$ cat src/rtl/light_pkg.sv
// Shared definitions for the XOR-light built-in self-test.
// Holds the FSM state encoding, the vector count and the Gray-ordered
// stimulus table (00,10,11,01,00 as {x1,x2}), plus lookup helpers.
package light_pkg;

    typedef enum logic [2:0] {
        ST_IDLE   = 3'd0,
        ST_SETTLE = 3'd1,
        ST_CHECK  = 3'd2,
        ST_HOLD   = 3'd3,
        ST_DONE   = 3'd4
    } state_e;

    localparam int          NUM_VEC  = 5;
    localparam logic [2:0]  LAST_IDX = 3'd4;

    // Bit i of each mask is the switch value for vector i.
    localparam logic [4:0]  VEC_X1 = 5'b00110;
    localparam logic [4:0]  VEC_X2 = 5'b01100;

    function automatic logic vec_x1(input logic [2:0] idx);
        return VEC_X1[idx];
    endfunction

    function automatic logic vec_x2(input logic [2:0] idx);
        return VEC_X2[idx];
    endfunction

endpackage

$ cat src/rtl/light_selftest_timer.sv
// Loadable down-counter shared by the SETTLE and HOLD phases.
// Ports: clk, rst_n (sync, active-low), load_i/load_val_i load a new count,
// expired_o is high while the count is zero. The count stops at zero.
module light_selftest_timer #(
    parameter int CNT_W = 8
) (
    input  logic             clk,
    input  logic             rst_n,
    input  logic             load_i,
    input  logic [CNT_W-1:0] load_val_i,
    output logic             expired_o
);

    logic [CNT_W-1:0] cnt_q;
    logic [CNT_W-1:0] cnt_d;

    // Next count: load has priority, otherwise count down to zero and stop.
    always_comb begin
        cnt_d = cnt_q;
        if (load_i) begin
            cnt_d = load_val_i;
        end else if (cnt_q != '0) begin
            cnt_d = cnt_q - {{(CNT_W-1){1'b0}}, 1'b1};
        end else begin
            cnt_d = cnt_q;
        end
    end

    // Count register with synchronous reset.
    always_ff @(posedge clk) begin
        if (!rst_n) begin
            cnt_q <= '0;
        end else begin
            cnt_q <= cnt_d;
        end
    end

    assign expired_o = (cnt_q == '0);

endmodule

$ cat src/rtl/light_selftest.sv
// Built-in self-test for the two-switch XOR light. Drives x1/x2 through the
// Gray vector table, waits SETTLE_CYCLES, samples f_in against x1^x2, dwells
// HOLD_CYCLES, and reports mismatch count and first failing index.
// Ports: clk, rst_n (sync, active-low), start, f_in (light output) ->
//        x1_out, x2_out, busy, done, pass, err_count[2:0], first_err_idx[2:0].
// Option: define LIGHT_SELFTEST_FAIL_STOP_EN to end the run at the first mismatch.
module light_selftest
    import light_pkg::*;
#(
    parameter int SETTLE_CYCLES = 2,
    parameter int HOLD_CYCLES   = 4,
    parameter int CNT_W         = 8
) (
    input  logic       clk,
    input  logic       rst_n,
    input  logic       start,
    input  logic       f_in,
    output logic       x1_out,
    output logic       x2_out,
    output logic       busy,
    output logic       done,
    output logic       pass,
    output logic [2:0] err_count,
    output logic [2:0] first_err_idx
);

    // Timer loads count "cycles remaining minus one"; phase ends when it reads zero.
    localparam logic [CNT_W-1:0] SETTLE_LOAD = CNT_W'(SETTLE_CYCLES - 1);
    localparam logic [CNT_W-1:0] HOLD_LOAD   = (HOLD_CYCLES > 0) ? CNT_W'(HOLD_CYCLES - 1) : '0;
    localparam logic             HOLD_EN     = (HOLD_CYCLES > 0);

    state_e           state_q, state_d;
    logic [2:0]       idx_q, idx_d;
    logic             x1_q, x1_d, x2_q, x2_d;
    logic [2:0]       err_q, err_d;
    logic [2:0]       first_q, first_d;
    logic             busy_q, busy_d, done_q, done_d, pass_q, pass_d;
    logic             tmr_load_s;
    logic [CNT_W-1:0] tmr_val_s;
    logic             tmr_exp_s;
    logic             mismatch_s;
    logic             advance_s;

    light_selftest_timer #(.CNT_W(CNT_W)) u_timer (
        .clk       (clk),
        .rst_n     (rst_n),
        .load_i    (tmr_load_s),
        .load_val_i(tmr_val_s),
        .expired_o (tmr_exp_s)
    );

    assign mismatch_s = (f_in != (x1_q ^ x2_q));

    // Next-state, vector stepping and error bookkeeping.
    always_comb begin
        state_d    = state_q;
        idx_d      = idx_q;
        x1_d       = x1_q;
        x2_d       = x2_q;
        err_d      = err_q;
        first_d    = first_q;
        tmr_load_s = 1'b0;
        tmr_val_s  = '0;
        advance_s  = 1'b0;

        case (state_q)
            ST_IDLE, ST_DONE: begin
                if (start) begin
                    state_d    = ST_SETTLE;
                    idx_d      = 3'd0;
                    x1_d       = vec_x1(3'd0);
                    x2_d       = vec_x2(3'd0);
                    err_d      = 3'd0;
                    first_d    = 3'd0;
                    tmr_load_s = 1'b1;
                    tmr_val_s  = SETTLE_LOAD;
                end else begin
                    state_d = state_q;
                end
            end
            ST_SETTLE: begin
                if (tmr_exp_s) begin
                    state_d = ST_CHECK;
                end else begin
                    state_d = ST_SETTLE;
                end
            end
            ST_CHECK: begin
                if (mismatch_s) begin
                    // At most five vectors, so the 3-bit count cannot wrap.
                    err_d = err_q + 3'd1;
                    if (err_q == 3'd0) begin
                        first_d = idx_q;
                    end else begin
                        first_d = first_q;
                    end
                end else begin
                    err_d = err_q;
                end
`ifdef LIGHT_SELFTEST_FAIL_STOP_EN
                if (mismatch_s) begin
                    state_d = ST_DONE;
                end else if (HOLD_EN) begin
`else
                if (HOLD_EN) begin
`endif
                    state_d    = ST_HOLD;
                    tmr_load_s = 1'b1;
                    tmr_val_s  = HOLD_LOAD;
                end else begin
                    // Zero dwell: step to the next vector straight from CHECK.
                    advance_s = 1'b1;
                end
            end
            ST_HOLD: begin
                if (tmr_exp_s) begin
                    advance_s = 1'b1;
                end else begin
                    state_d = ST_HOLD;
                end
            end
            default: begin
                state_d = ST_IDLE;
            end
        endcase

        // New vector is applied on the same edge that re-enters SETTLE.
        if (advance_s) begin
            if (idx_q == LAST_IDX) begin
                state_d = ST_DONE;
            end else begin
                state_d    = ST_SETTLE;
                idx_d      = idx_q + 3'd1;
                x1_d       = vec_x1(idx_q + 3'd1);
                x2_d       = vec_x2(idx_q + 3'd1);
                tmr_load_s = 1'b1;
                tmr_val_s  = SETTLE_LOAD;
            end
        end else begin
            idx_d = idx_d;
        end
    end

    // Status flags are computed from the next state so they register alongside it.
    always_comb begin
        busy_d = (state_d == ST_SETTLE) || (state_d == ST_CHECK) || (state_d == ST_HOLD);
        done_d = (state_d == ST_DONE);
        pass_d = done_d && (err_d == 3'd0);
    end

    // State and output registers; reset abandons any run in progress.
    always_ff @(posedge clk) begin
        if (!rst_n) begin
            state_q <= ST_IDLE;
            idx_q   <= 3'd0;
            x1_q    <= 1'b0;
            x2_q    <= 1'b0;
            err_q   <= 3'd0;
            first_q <= 3'd0;
            busy_q  <= 1'b0;
            done_q  <= 1'b0;
            pass_q  <= 1'b0;
        end else begin
            state_q <= state_d;
            idx_q   <= idx_d;
            x1_q    <= x1_d;
            x2_q    <= x2_d;
            err_q   <= err_d;
            first_q <= first_d;
            busy_q  <= busy_d;
            done_q  <= done_d;
            pass_q  <= pass_d;
        end
    end

    assign x1_out        = x1_q;
    assign x2_out        = x2_q;
    assign busy          = busy_q;
    assign done          = done_q;
    assign pass          = pass_q;
    assign err_count     = err_q;
    assign first_err_idx = first_q;

endmodule

$ cat config.mk
export PLATFORM = asap7
export DESIGN_NAME = light_selftest
export DESIGN_NICKNAME = d
export VERILOG_FILES = /design/src/rtl/light_pkg.sv /design/src/rtl/light_selftest_timer.sv /design/src/rtl/light_selftest.sv
export SDC_FILE = /design/constraint.sdc
export NUM_CORES = 1
export LEC_CHECK = 0
export BUFFER_PORTS_ARGS = -buffer_cell BUFx2_ASAP7_75t_R
export CORE_UTILIZATION = 53
export CORNER = TC
export DETAILED_ROUTE_END_ITERATION = 10
export GPL_ROUTABILITY_DRIVEN = 0
export PLACE_DENSITY_LB_ADDON = 0.05
export REMOVE_ABC_BUFFERS = 1
export SLEW_MARGIN = 15
export SYNTH_ARGS = -nofsm -noshare
export SYNTH_HDL_FRONTEND = slang
export SYNTH_HIERARCHICAL = 1
export SYNTH_MINIMUM_KEEP_SIZE = 0
export SYNTH_SLANG_ARGS = --single-unit
export TNS_END_PERCENT = 50
$ cat constraint.sdc
# times in ps, capacitances in fF
create_clock -name clk -period 340 [get_ports clk]
set_input_delay 102 -clock clk [delete_from_list [all_inputs] [get_ports clk]]
set_output_delay 102 -clock clk [all_outputs]
set_load 1 [all_outputs]
==> run summary, run 1 <==
The flow ran to the end, and the final reports show no timing, DRC or antenna violations. At the worst endpoint, the arrival time is 368 ps. The worst setup path is captured at a register. The number of synthesized register bits came out at 24. The internal portion of total power is 0.1951 mW. The effective utilization at floorplan came out at 0.5566. Clock skew on the completed layout was measured at approximately 4.6 ps. The pin slew with the least headroom to its limit came out at 105.9 ps. The number of failing hold endpoints at the final stage came out at 0.

The analysis attributes to net switching a power of 0.1100 mW. The number of iterations in the first detailed-routing pass came out at 4. After layout, the minimum clock period comes to between 300 and 400 ps. The Yosys step of the flow raised 33 warnings. Timing would allow up to 3.053 GHz. The number of distinct library cell variants in the gate-level netlist after synthesis came out at 36. Fill cells in the final layout number roughly 220. The number of clock buffers inserted by TritonCTS came out at 3. The nature of the critical path startpoint is a register. The post-CTS resize count is 0. The count of nets left with antenna violations once routing finished came out at 0. The critical path required time came out at 380 ps. The setup slack on the worst flop-to-flop path is around 12 ps. The overall power of the completed layout came out at approximately 0.31 mW. After global routing the overflow that remains totals 0. The placed instance count is roughly 230. The via count of the first global-routing pass came out at 1350. Setup violations remaining at the end of the flow were counted as 0. The launch point of the critical path is u_timer/cnt_q[7].

The floorplan die area came out at around 67 um^2. The total setup buffers inserted after CTS came out at 0. The proportion of synthesized chip area in sequential cells came out at 0.3438. The portion of total power attributed to sequential cells is 0.395. The proportion of total power due to net switching is 0.3606. From bottom edge to top edge, the die measures just over 8 um. At the later pin of the worst-skew pair, clock insertion delay measures ~50 ps.

The maximum resistive drop on vdd came out at between 5000 and 6000 uV. The maximum net fanout on the critical path is 7. Setup repair after global routing left no endpoint under its margin.

The first global-routing pass estimated roughly 560 um of wire. The via density per instance came out at about 6.2. For this run, the leading register cell type out of synthesis is DFFHQNx1. The detailed-route via count is 1409. Clock tree synthesis selected as its root buffer the cell BUFx2. The final routed DRC violation total is 0. The count of antenna diodes in the layout is 0. The depth of the CTS H-tree is 1. Leaving out fill and tap cells, the most frequent cells in the layout are DFFHQNx1 (24), INVx1 (20), BUFx2 (17), OA21x2 (16), AND3x1 (13).

The detailed placement HPWL came out at between 200 and 300 um. The area added between synthesis and finish came out at 13.68%. The instance count of the mapped netlist came out at approximately 160. The sequential standard cell area came out at between 6 and 7 um^2. Pin placement for this block handled 15 I/O pins. The multi-input logic area is between 10 and 15 um^2.

The cell area after technology mapping came out at 20.35 um^2. The critical path is of the register to register type. The detailed-route wire length per cell came out at 1.437 um.

The quantity of hold-fixing buffers added after cts is 0. The core region area came out at 36.57 um^2. The average footprint of a synthesized cell is roughly 0.13 um^2. The clock power share is 0.120. The max-slew violation count was 0. The post-layout instance count excluding filler cells is 229.

The cell leakage power came out at roughly 21 nW. The startpoint identified for the worst hold timing path is first_err_idx[2]. The deepest clock path buffer count is 2.

The most frequent standard cell in the layout excluding fill and tap cells is DFFHQNx1. The post-detailed-routing wire length came out at between 300 and 400 um. The clock sink count is 24. The global-route usage over all layers is 0.06377. Of the available clock period, the critical path in the final layout requires 0.9634. The min-delay analysis places its worst path in the category register to register. After clock tree synthesis, the clock-pin slew on the worst setup and hold paths is between 40 and 50 ps. Across the run, the number of max-cap violations was 0.

The share of flip-flops with an asynchronous set or reset after synthesis came out at 0. The areal power density over the cells came out at around 13000 nW/um^2. The combinational fraction of design power is 0.485. The number of input and output port buffers inserted is 14. The initialized floorplan defines 22 standard-cell rows. The pin count of the biggest net entering global routing is 22.

TritonCTS built the clock tree. The number of DRC markers after the initial detailed-route iteration came out at 17. The die extent in x came out at slightly above 8 um. The worst pin sits at a relative slew slack of 0.6692. The worst register-to-register path begins at u_timer/cnt_q[7]. In the final layout, the share of cells above drive strength 1 is 0.3892.

The final net count is 190.
## routing by layer
| layer | up-vias | routed length [um] | track usage |
|---|---|---|---|
| M5 | 0 | 6 | 0.01933 |
| M7 | - | 0 | 0 |
| M4 | 9 | 23 | 0.01843 |
| M1 | 594 | - | - |
| M6 | 0 | 0 | 0 |
| M3 | 56 | 170 | 0.1363 |
| M2 | 750 | 129 | 0.1352 |
## path summary, 6_finish.rpt
path                                    endpoint  cells past startpoint
worst max-delay path            u_timer/cnt_q[0]                     10
worst min-delay path            first_err_idx[2]                      2
worst max register to register  u_timer/cnt_q[0]                     10
worst min register to register  first_err_idx[2]                      2
## power by group through the flow
stage / combinational, mW / sequential [mW] / clock (mW)
after floorplan: 0.108 / 0.129 / 0
after global placement: 0.147 / 0.125 / 0
after detailed placement: 0.148 / 0.125 / 0
after CTS: 0.148 / 0.121 / 0.0376
after global routing: 0.155 / 0.122 / 0.0398
final: 0.148 / 0.120 / 0.0367
## Yosys cell counts (all sizes together) (2+ instances only)
library cell  count  area, um^2
OR2               3      0.2624
OR3               6      0.5249
AND4              9      0.9185
AOI21             4      0.4666
BUF               7      0.9040
OA31              2      0.4374
AOI211            3      0.5249
XOR2              2      0.3353
OA33              2      0.2916
DFFHQN           24       6.998
AND3             14       1.239
INV              23       1.166
AND5              3      0.3499
AO32              4      0.4811
OA21             16       1.633
AO21              4      0.3499
AND2             10      0.9331
XNOR2             5      0.8165
NAND2             5      0.4374
NOR2              8      0.6998
## sequential cells by signal (all words and copies together), names as in the netlist
signal,flops
err_count,3
state_q,2
busy,1
x2_out,1
u_timer/cnt_q,8
done,1
x1_out,1
idx_q,3
pass,1
first_err_idx,3
## worst max-delay path, stage by stage, from the launching register on
cell	delay [ps]
DFFHQNx1	68
AND4x1	46
NAND2x1	20
INVx1	17
INVx1	13
OR4x1	44
NOR2x1	16
OR3x1	25
BUFx3	26
AND2x2	22
OA21x2	20
## layout make-up
| type | count | share of cell area |
|---|---|---|
| Timing Repair Buffer | 24 | 0.08192 |
| Clock inverter | 1 | 0.003151 |
| Inverter | 23 | 0.05041 |
| Multi-Input combinational cell | 104 | 0.4858 |
| Tie cell | 6 | 0.01134 |
| Sequential cell | 24 | 0.3025 |
| Tap cell | 44 | 0.05545 |
| Clock buffer | 3 | 0.009452 |
## metrics by stage
stage	util	worst slack (ps)	hold WS [ps]	setup TNS, ps	area [um^2]
floorplan	-	-62.74	74.28	-407.0	19.67
global placement	0.6248	20.68	76.45	0	22.85
detailed placement	0.6248	15.45	76.88	0	22.85
CTS	0.6328	12.26	75.67	0	23.14
global route	0.6328	0.9200	79.27	0	23.14
finish	0.6328	12.44	75.36	0	23.14
## kinds of logic (layout without fill, tap and decap cells)
family,count (synthesis),after routing,synth area share
flops,24,24,0.3438
simple gates,61,61,0.2844
buf+inv,30,51,0.1017
compound gates,36,36,0.2113
other cells,1,6,0.002149
xor+xnor,7,7,0.05659
Note: power is estimated with default switching activity, not from simulation.
==> run 2: changes to the inputs <==
Settings changed: CORE_UTILIZATION 53 to 58.
Clock period 340 ps to 350 ps, I/O delays scaled along.
==> run summary, run 2 (same netlist as run 1, synthesis figures left out) <==
The count of pins on the block boundary was 15 (unchanged). The depth of the CTS H-tree is 1 (unchanged). The via count of the first global-routing pass is 1350 (unchanged). The data arrival time of the critical path was 378 ps (was 368 ps).

The classification of the worst-slack hold path is register to register (unchanged). The portion of total power attributed to sequential cells came to 0.397 (was 0.395). The cell leakage power is 20.82 nW (was 20.93 nW).

The number of input and output port buffers inserted came out at 14 (unchanged). The M4 layer wire length in the routed design came out at 26 um (was 23 um). The via density per instance came out at 6.412 (was 6.153). The global-route usage over all layers came to 0.06916 (was 0.06377). The number of iterations in the first detailed-routing pass is 4 (unchanged). The final standard cell utilization of the core came out at 0.6889 (was 0.6328).

The clock period minus worst slack came to 334.5 ps (was 327.6 ps). The post-layout instance count excluding filler cells is 226 (was 229). The flip-flop count of the largest register after layout came out at 8 (unchanged). The setup slack on the worst flop-to-flop path came out at 15 ps (was 12 ps). The count of filler cells inserted in the layout is 189 (was 221). The detailed-route via count is 1449 (was 1409). The die extent in y came out at 7.923 um (was 8.197 um). The nature of the critical path startpoint is a register (unchanged).

The core region area is 33.37 um^2 (was 36.57 um^2). The maximum clock frequency was 2.989 GHz (was 3.053 GHz). Result of the run: finished clean (unchanged). The register ranked first by flip-flop count is u_timer/cnt_q (unchanged). The internal portion of total power is 0.1880 mW (was 0.1951 mW). The number of DRC markers after the initial detailed-route iteration is 19 (was 17).

The maximum net fanout on the critical path was 8 (was 7). The wire length of the first global-routing pass came to 544 um (was 561 um). The proportion of total power due to net switching is 0.3633 (was 0.3606).

The post-CTS resize count is 0 (unchanged). The floorplan die area came out at 62.77 um^2 (was 67.19 um^2). Top library cells by usage in the layout, fill and taps aside: DFFHQNx1 (24), INVx1 (20), BUFx2 (17), OA21x2 (16), AND3x1 (13) (unchanged).

The max-slew violation count is 0 (unchanged). The post-detailed-routing wire length came out at 323 um (was 329 um). The clock power share came out at 0.121 (was 0.120).

The area added between synthesis and finish was 12.96% (was 13.68%). The count of antenna diodes in the layout came out at 0 (unchanged). The clock-pin slew of the registers on the worst-case setup and hold paths came out at 41 ps (was 42 ps). The number of clock buffers inserted by TritonCTS came out at 3 (unchanged). The total setup violations reported at the end of the flow came out at 0 (unchanged). The effective utilization at floorplan came to 0.6099 (was 0.5566). The number of standard-cell rows in the floorplan is 21 (was 22). Unrepaired setup endpoints after global routing: false (unchanged). The final routed DRC violation total is 0 (unchanged). The remaining max-slew budget at the tightest pin came out at 0.6727 (was 0.6692). The clock sink count is 24 (unchanged). The setup TNS came to 0 ps (unchanged). The total setup buffers inserted after CTS is 0 (unchanged). The number of failing hold endpoints at the final stage came out at 0 (unchanged).

The final clock period utilization by the worst path is 0.9558 (was 0.9634). The area after detailed placement came out at 22.70 um^2 (was 22.85 um^2). The placed instance count is 222 (was 225). The final instance area came out at 22.99 um^2 (was 23.14 um^2).

The kind of critical path is register to register (unchanged). The total M3 wirelength after detailed routing is 164 um (was 170 um). The most frequent standard cell in the layout excluding fill and tap cells is DFFHQNx1 (unchanged). The endpoint type of the worst setup path is a register (unchanged). The quantity of hold-fixing buffers added after cts was 0 (unchanged). The M2 layer wirelength in the final routing was 124 um (was 129 um). The net switching power is 0.1073 mW (was 0.1100 mW). The final setup skew is 5.687 ps (was 4.627 ps).

The areal power density over the cells came to 12840 nW/um^2 (was 13190 nW/um^2). The final net count is 189 (was 190). The total of max-cap violations came out at 0 (unchanged).

The worst-skew pair later-pin latency was 51 ps (was 50 ps). The remaining antenna violation count came out at 0 (unchanged). The pin count of the biggest net entering global routing is 22 (unchanged). The detailed-route wire length per cell was 1.429 um (was 1.437 um). The pin slew with the least headroom to its limit came out at 104.7 ps (was 105.9 ps). The deepest clock path buffer count is 2 (unchanged).

The fraction of layout instances using a drive strength above 1 came out at 0.3859 (was 0.3892). The combinational fraction of design power is 0.482 (was 0.485). The maximum resistive drop on vdd is 9900 uV (was 5037 uV). The aggregate global routing overflow is 0 (unchanged). The detailed placement HPWL is 251 um (was 258.4 um). The clock tree from TritonCTS is done (unchanged). The critical path required time is 393 ps (was 380 ps).

The clock root buffer master is BUFx2 (unchanged). The die extent in x came to 7.923 um (was 8.197 um).
[run 2: changes by cell type in the layout (fill, tap and decap cells not counted)]
cell / change
BUFx3: -1
[run 2: worst paths after layout]
kind	from	to	depth (start not counted)
worst max-delay path	u_timer/cnt_q[7]	u_timer/cnt_q[0]	10
worst min-delay path	first_err_idx[0]	first_err_idx[0]	2
worst max register to register	u_timer/cnt_q[7]	u_timer/cnt_q[0]	10
worst min register to register	first_err_idx[0]	first_err_idx[0]	2
[run 2: power groups by stage]
stage / clock [mW] / sequential [mW] / combinational, mW
after detailed placement: 0 / 0.121 / 0.142
after CTS: 0.0362 / 0.117 / 0.142
final: 0.0358 / 0.117 / 0.142
after global routing: 0.0388 / 0.118 / 0.149
after floorplan: 0 / 0.125 / 0.105
after global placement: 0 / 0.121 / 0.140
[run 2: layer usage]
layer,up-vias,GRT usage,share of wire
M5,0,0.02000,0.025
M2,788,0.1433,0.38
M4,11,0.02824,0.080
M1,593,-,-
M6,0,0,0
M3,57,0.1453,0.51
M7,-,0,0
[run 2: layout make-up]
type                    instances  area, um^2  share of cell area
repair buffers                 23       1.808             0.07863
clock inverters                 1     0.07290            0.003171
inverters                      23       1.166             0.05073
flip-flops and latches         24       6.998              0.3044
tie cells                       6      0.2624             0.01141
multi-input cells             104       11.24              0.4889
well taps                      42       1.225             0.05327
clock buffers                   3      0.2187            0.009512
[run 2: worst max-delay path, stage by stage (launching register included)]
cell and delay, ps:
DFFHQNx1 67, AND4x1 46, NAND2x1 21, INVx1 16, INVx1 12, OR4x1 43, NOR2x1 16, OR3x1 31
BUFx3 31, AND2x2 22, OA21x2 20
[run 2: metrics by stage]
stage	setup slack, ps	hold slack (ps)	total power, mW
after floorplan	-52.74	74.28	0.2303
after global placement	18.55	75.97	0.2613
after detailed placement	12.52	77.19	0.2630
after CTS	15.30	75.74	0.2957
after global routing	3.994	77.89	0.3054
final	15.48	75.70	0.2952
==> run 3: changes to the inputs <==
Settings changed: CORE_UTILIZATION 58 to 45.
==> run summary, run 3 (same netlist as run 1, synthesis figures left out) <==
The standard cell with the maximum stage delay on the critical path was DFFHQNx1 (unchanged). The maximum net fanout on the critical path is 10 (was 8). The via count of the first global-routing pass is 1345 (was 1350). The register ranked first by flip-flop count was u_timer/cnt_q (unchanged). The maximum cell stage delay along the critical path is 67 ps (about the same). The final net count came out at 189 (unchanged). The cell with the most instances on the worst path is INVx1 (unchanged). The number of iterations in the first detailed-routing pass is 2 (was 4). The most frequent standard cell in the layout excluding fill and tap cells is DFFHQNx1 (unchanged). The final setup skew was 4.817 ps (was 5.687 ps). The total of max-cap violations is 0 (unchanged).

The quantity of hold-fixing buffers added after cts is 0 (unchanged). The pin slew with the least headroom to its limit came out at 104.2 ps (was 104.7 ps). The die extent in x came out at 8.725 um (was 7.923 um). The floorplan die area is 76.13 um^2 (was 62.77 um^2). The clock tree from TritonCTS was done (unchanged).

The kind of critical path is register to register (unchanged). The count of filler cells inserted in the layout came out at 240 (was 189). The effective utilization at floorplan came to 0.4691 (was 0.6099). The depth of the CTS H-tree is 1 (unchanged). The fraction of layout instances using a drive strength above 1 came to 0.3859 (unchanged). The final clock period utilization by the worst path came out at 0.9501 (was 0.9558). The detailed placement HPWL came out at 266.1 um (was 251 um). The remaining antenna violation count came to 0 (unchanged). The slack of the critical path was 17.45 ps (was 15.48 ps). Cell Chain, Critical Path: AND4x1 > NAND2x1 > INVx1 > INVx1 > OR4x1 > NOR2x1 > OR3x1 > BUFx3 > AND2x2 > OA21x2 (unchanged). The data arrival time of the critical path came out at 373 ps (was 378 ps). Top library cells by usage in the layout, fill and taps aside: DFFHQNx1 (24), INVx1 (20), BUFx2 (17), OA21x2 (16), AND3x1 (13) (unchanged). The remaining max-slew budget at the tightest pin came to 0.6743 (was 0.6727). The classification of the worst-slack hold path is register to register (unchanged). Result of the run: finished clean (unchanged). The setup TNS is 0 ps (unchanged). The clock-pin slew of the registers on the worst-case setup and hold paths came to 42 ps (was 41 ps). The number of standard-cell rows in the floorplan was 24 (was 21). The number of input and output port buffers inserted came out at 14 (unchanged). The clock sink count is 24 (unchanged). The total setup buffers inserted after CTS is 0 (unchanged). The via density per instance came out at 6.159 (was 6.412).

The final routed DRC violation total was 0 (unchanged). The areal power density over the cells is 12770 nW/um^2 (was 12840 nW/um^2). The deepest clock path buffer count was 2 (unchanged). The detailed-route wire length per cell was 1.474 um (was 1.429 um). The post-CTS resize count came to 0 (unchanged).

The total setup violations reported at the end of the flow came to 0 (unchanged). The number of DRC markers after the initial detailed-route iteration came out at 16 (was 19). The endpoint type of the worst setup path was a register (unchanged). The global-route usage over all layers came out at 0.05713 (was 0.06916). The cell leakage power is 20.82 nW (unchanged). The nature of the critical path startpoint was a register (unchanged). The post-detailed-routing wire length came out at 342 um (was 323 um). The pin count of the biggest net entering global routing came out at 22 (unchanged). The count of pins on the block boundary is 15 (unchanged). The critical path required time is 391 ps (was 393 ps). The overall power of the completed layout was 0.2959 mW (was 0.2952 mW). The detailed-route via count came out at 1429 (was 1449). The worst slack after detailed placement is 21.54 ps (was 12.52 ps). The aggregate global routing overflow was 0 (unchanged).

The worst-skew pair later-pin latency came to 51 ps (about the same). The clock period minus worst slack came out at 332.5 ps (was 334.5 ps). The flip-flop count of the largest register after layout came out at 8 (unchanged). Unrepaired setup endpoints after global routing: false (unchanged). The wire length of the first global-routing pass came out at 565 um (was 544 um).

The core region area is 43.39 um^2 (was 33.37 um^2). The max-slew violation count came out at 0 (unchanged). The area added between synthesis and finish is 13.82% (was 12.96%). The number of clock buffers inserted by TritonCTS came out at 3 (unchanged).

The die extent in y came out at 8.725 um (was 7.923 um). The clock root buffer master is BUFx2 (unchanged). The maximum clock frequency came to 3.007 GHz (was 2.989 GHz). The number of failing hold endpoints at the final stage is 0 (unchanged).

The maximum resistive drop on vdd came out at 2946 uV (was 9900 uV). The count of antenna diodes in the layout was 0 (unchanged).
run 3: cell counts in the layout (fill, tap and decap cells not counted):
No cell type changed its count.
run 3: path summary, 6_finish.rpt:
kind / start / to / slack [ps] / cells past startpoint
min reg2reg: first_err_idx[1] / first_err_idx[1] / 76 / 2
min: first_err_idx[1] / first_err_idx[1] / 76 / 2
max: u_timer/cnt_q[7] / u_timer/cnt_q[0] / 17 / 10
max reg2reg: u_timer/cnt_q[7] / u_timer/cnt_q[0] / 17 / 10
run 3: metrics by stage:
stage	hold slack, ps	std cells	instance area [um^2]	utilization
3_5_place_dp	76.96	228	22.88	0.5272
3_3_place_gp	76.61	228	22.88	0.5272
5_1_grt	78.17	232	23.17	0.5339
6_report	75.83	232	23.17	0.5339
2_1_floorplan	74.28	157	19.67	-
4_1_cts	75.87	232	23.17	0.5339
run 3: power by group:
group | internal, mW | leakage [nW] | switching, mW
clock network | 0.0102 | 0.281 | 0.0261
logic | 0.0729 | 15.2 | 0.0698
registers | 0.105 | 5.33 | 0.0120
run 3: final cells by class:
cell class | count | area [um^2] | share of cell area
Multi-Input combinational cell | 104 | 11.24 | 0.4852
Clock inverter | 1 | 0.07290 | 0.003147
Clock buffer | 3 | 0.2187 | 0.009440
Tap cell | 48 | 1.400 | 0.06042
Tie cell | 6 | 0.2624 | 0.01133
Inverter | 23 | 1.166 | 0.05035
Sequential cell | 24 | 6.998 | 0.3021
Timing Repair Buffer | 23 | 1.808 | 0.07804
run 3: per-layer routing:
| layer | wire length [um] | track usage |
|---|---|---|
| M2 | 137 | 0.1201 |
| M3 | 173 | 0.1165 |
| M4 | 21 | 0.01823 |
| M5 | 9 | 0.02189 |
| M6 | 0 | 0 |
| M7 | 0 | 0 |
run 3: worst max-delay path, delay by kind of cell (launching register included):
| kind | cells | cell delay, ps |
|---|---|---|
| AO/OA/AOI/OAI | 1 | 20 |
| buffers and inverters | 3 | 59 |
| flip-flops | 1 | 67 |
| AND/OR/NAND/NOR | 6 | 175 |
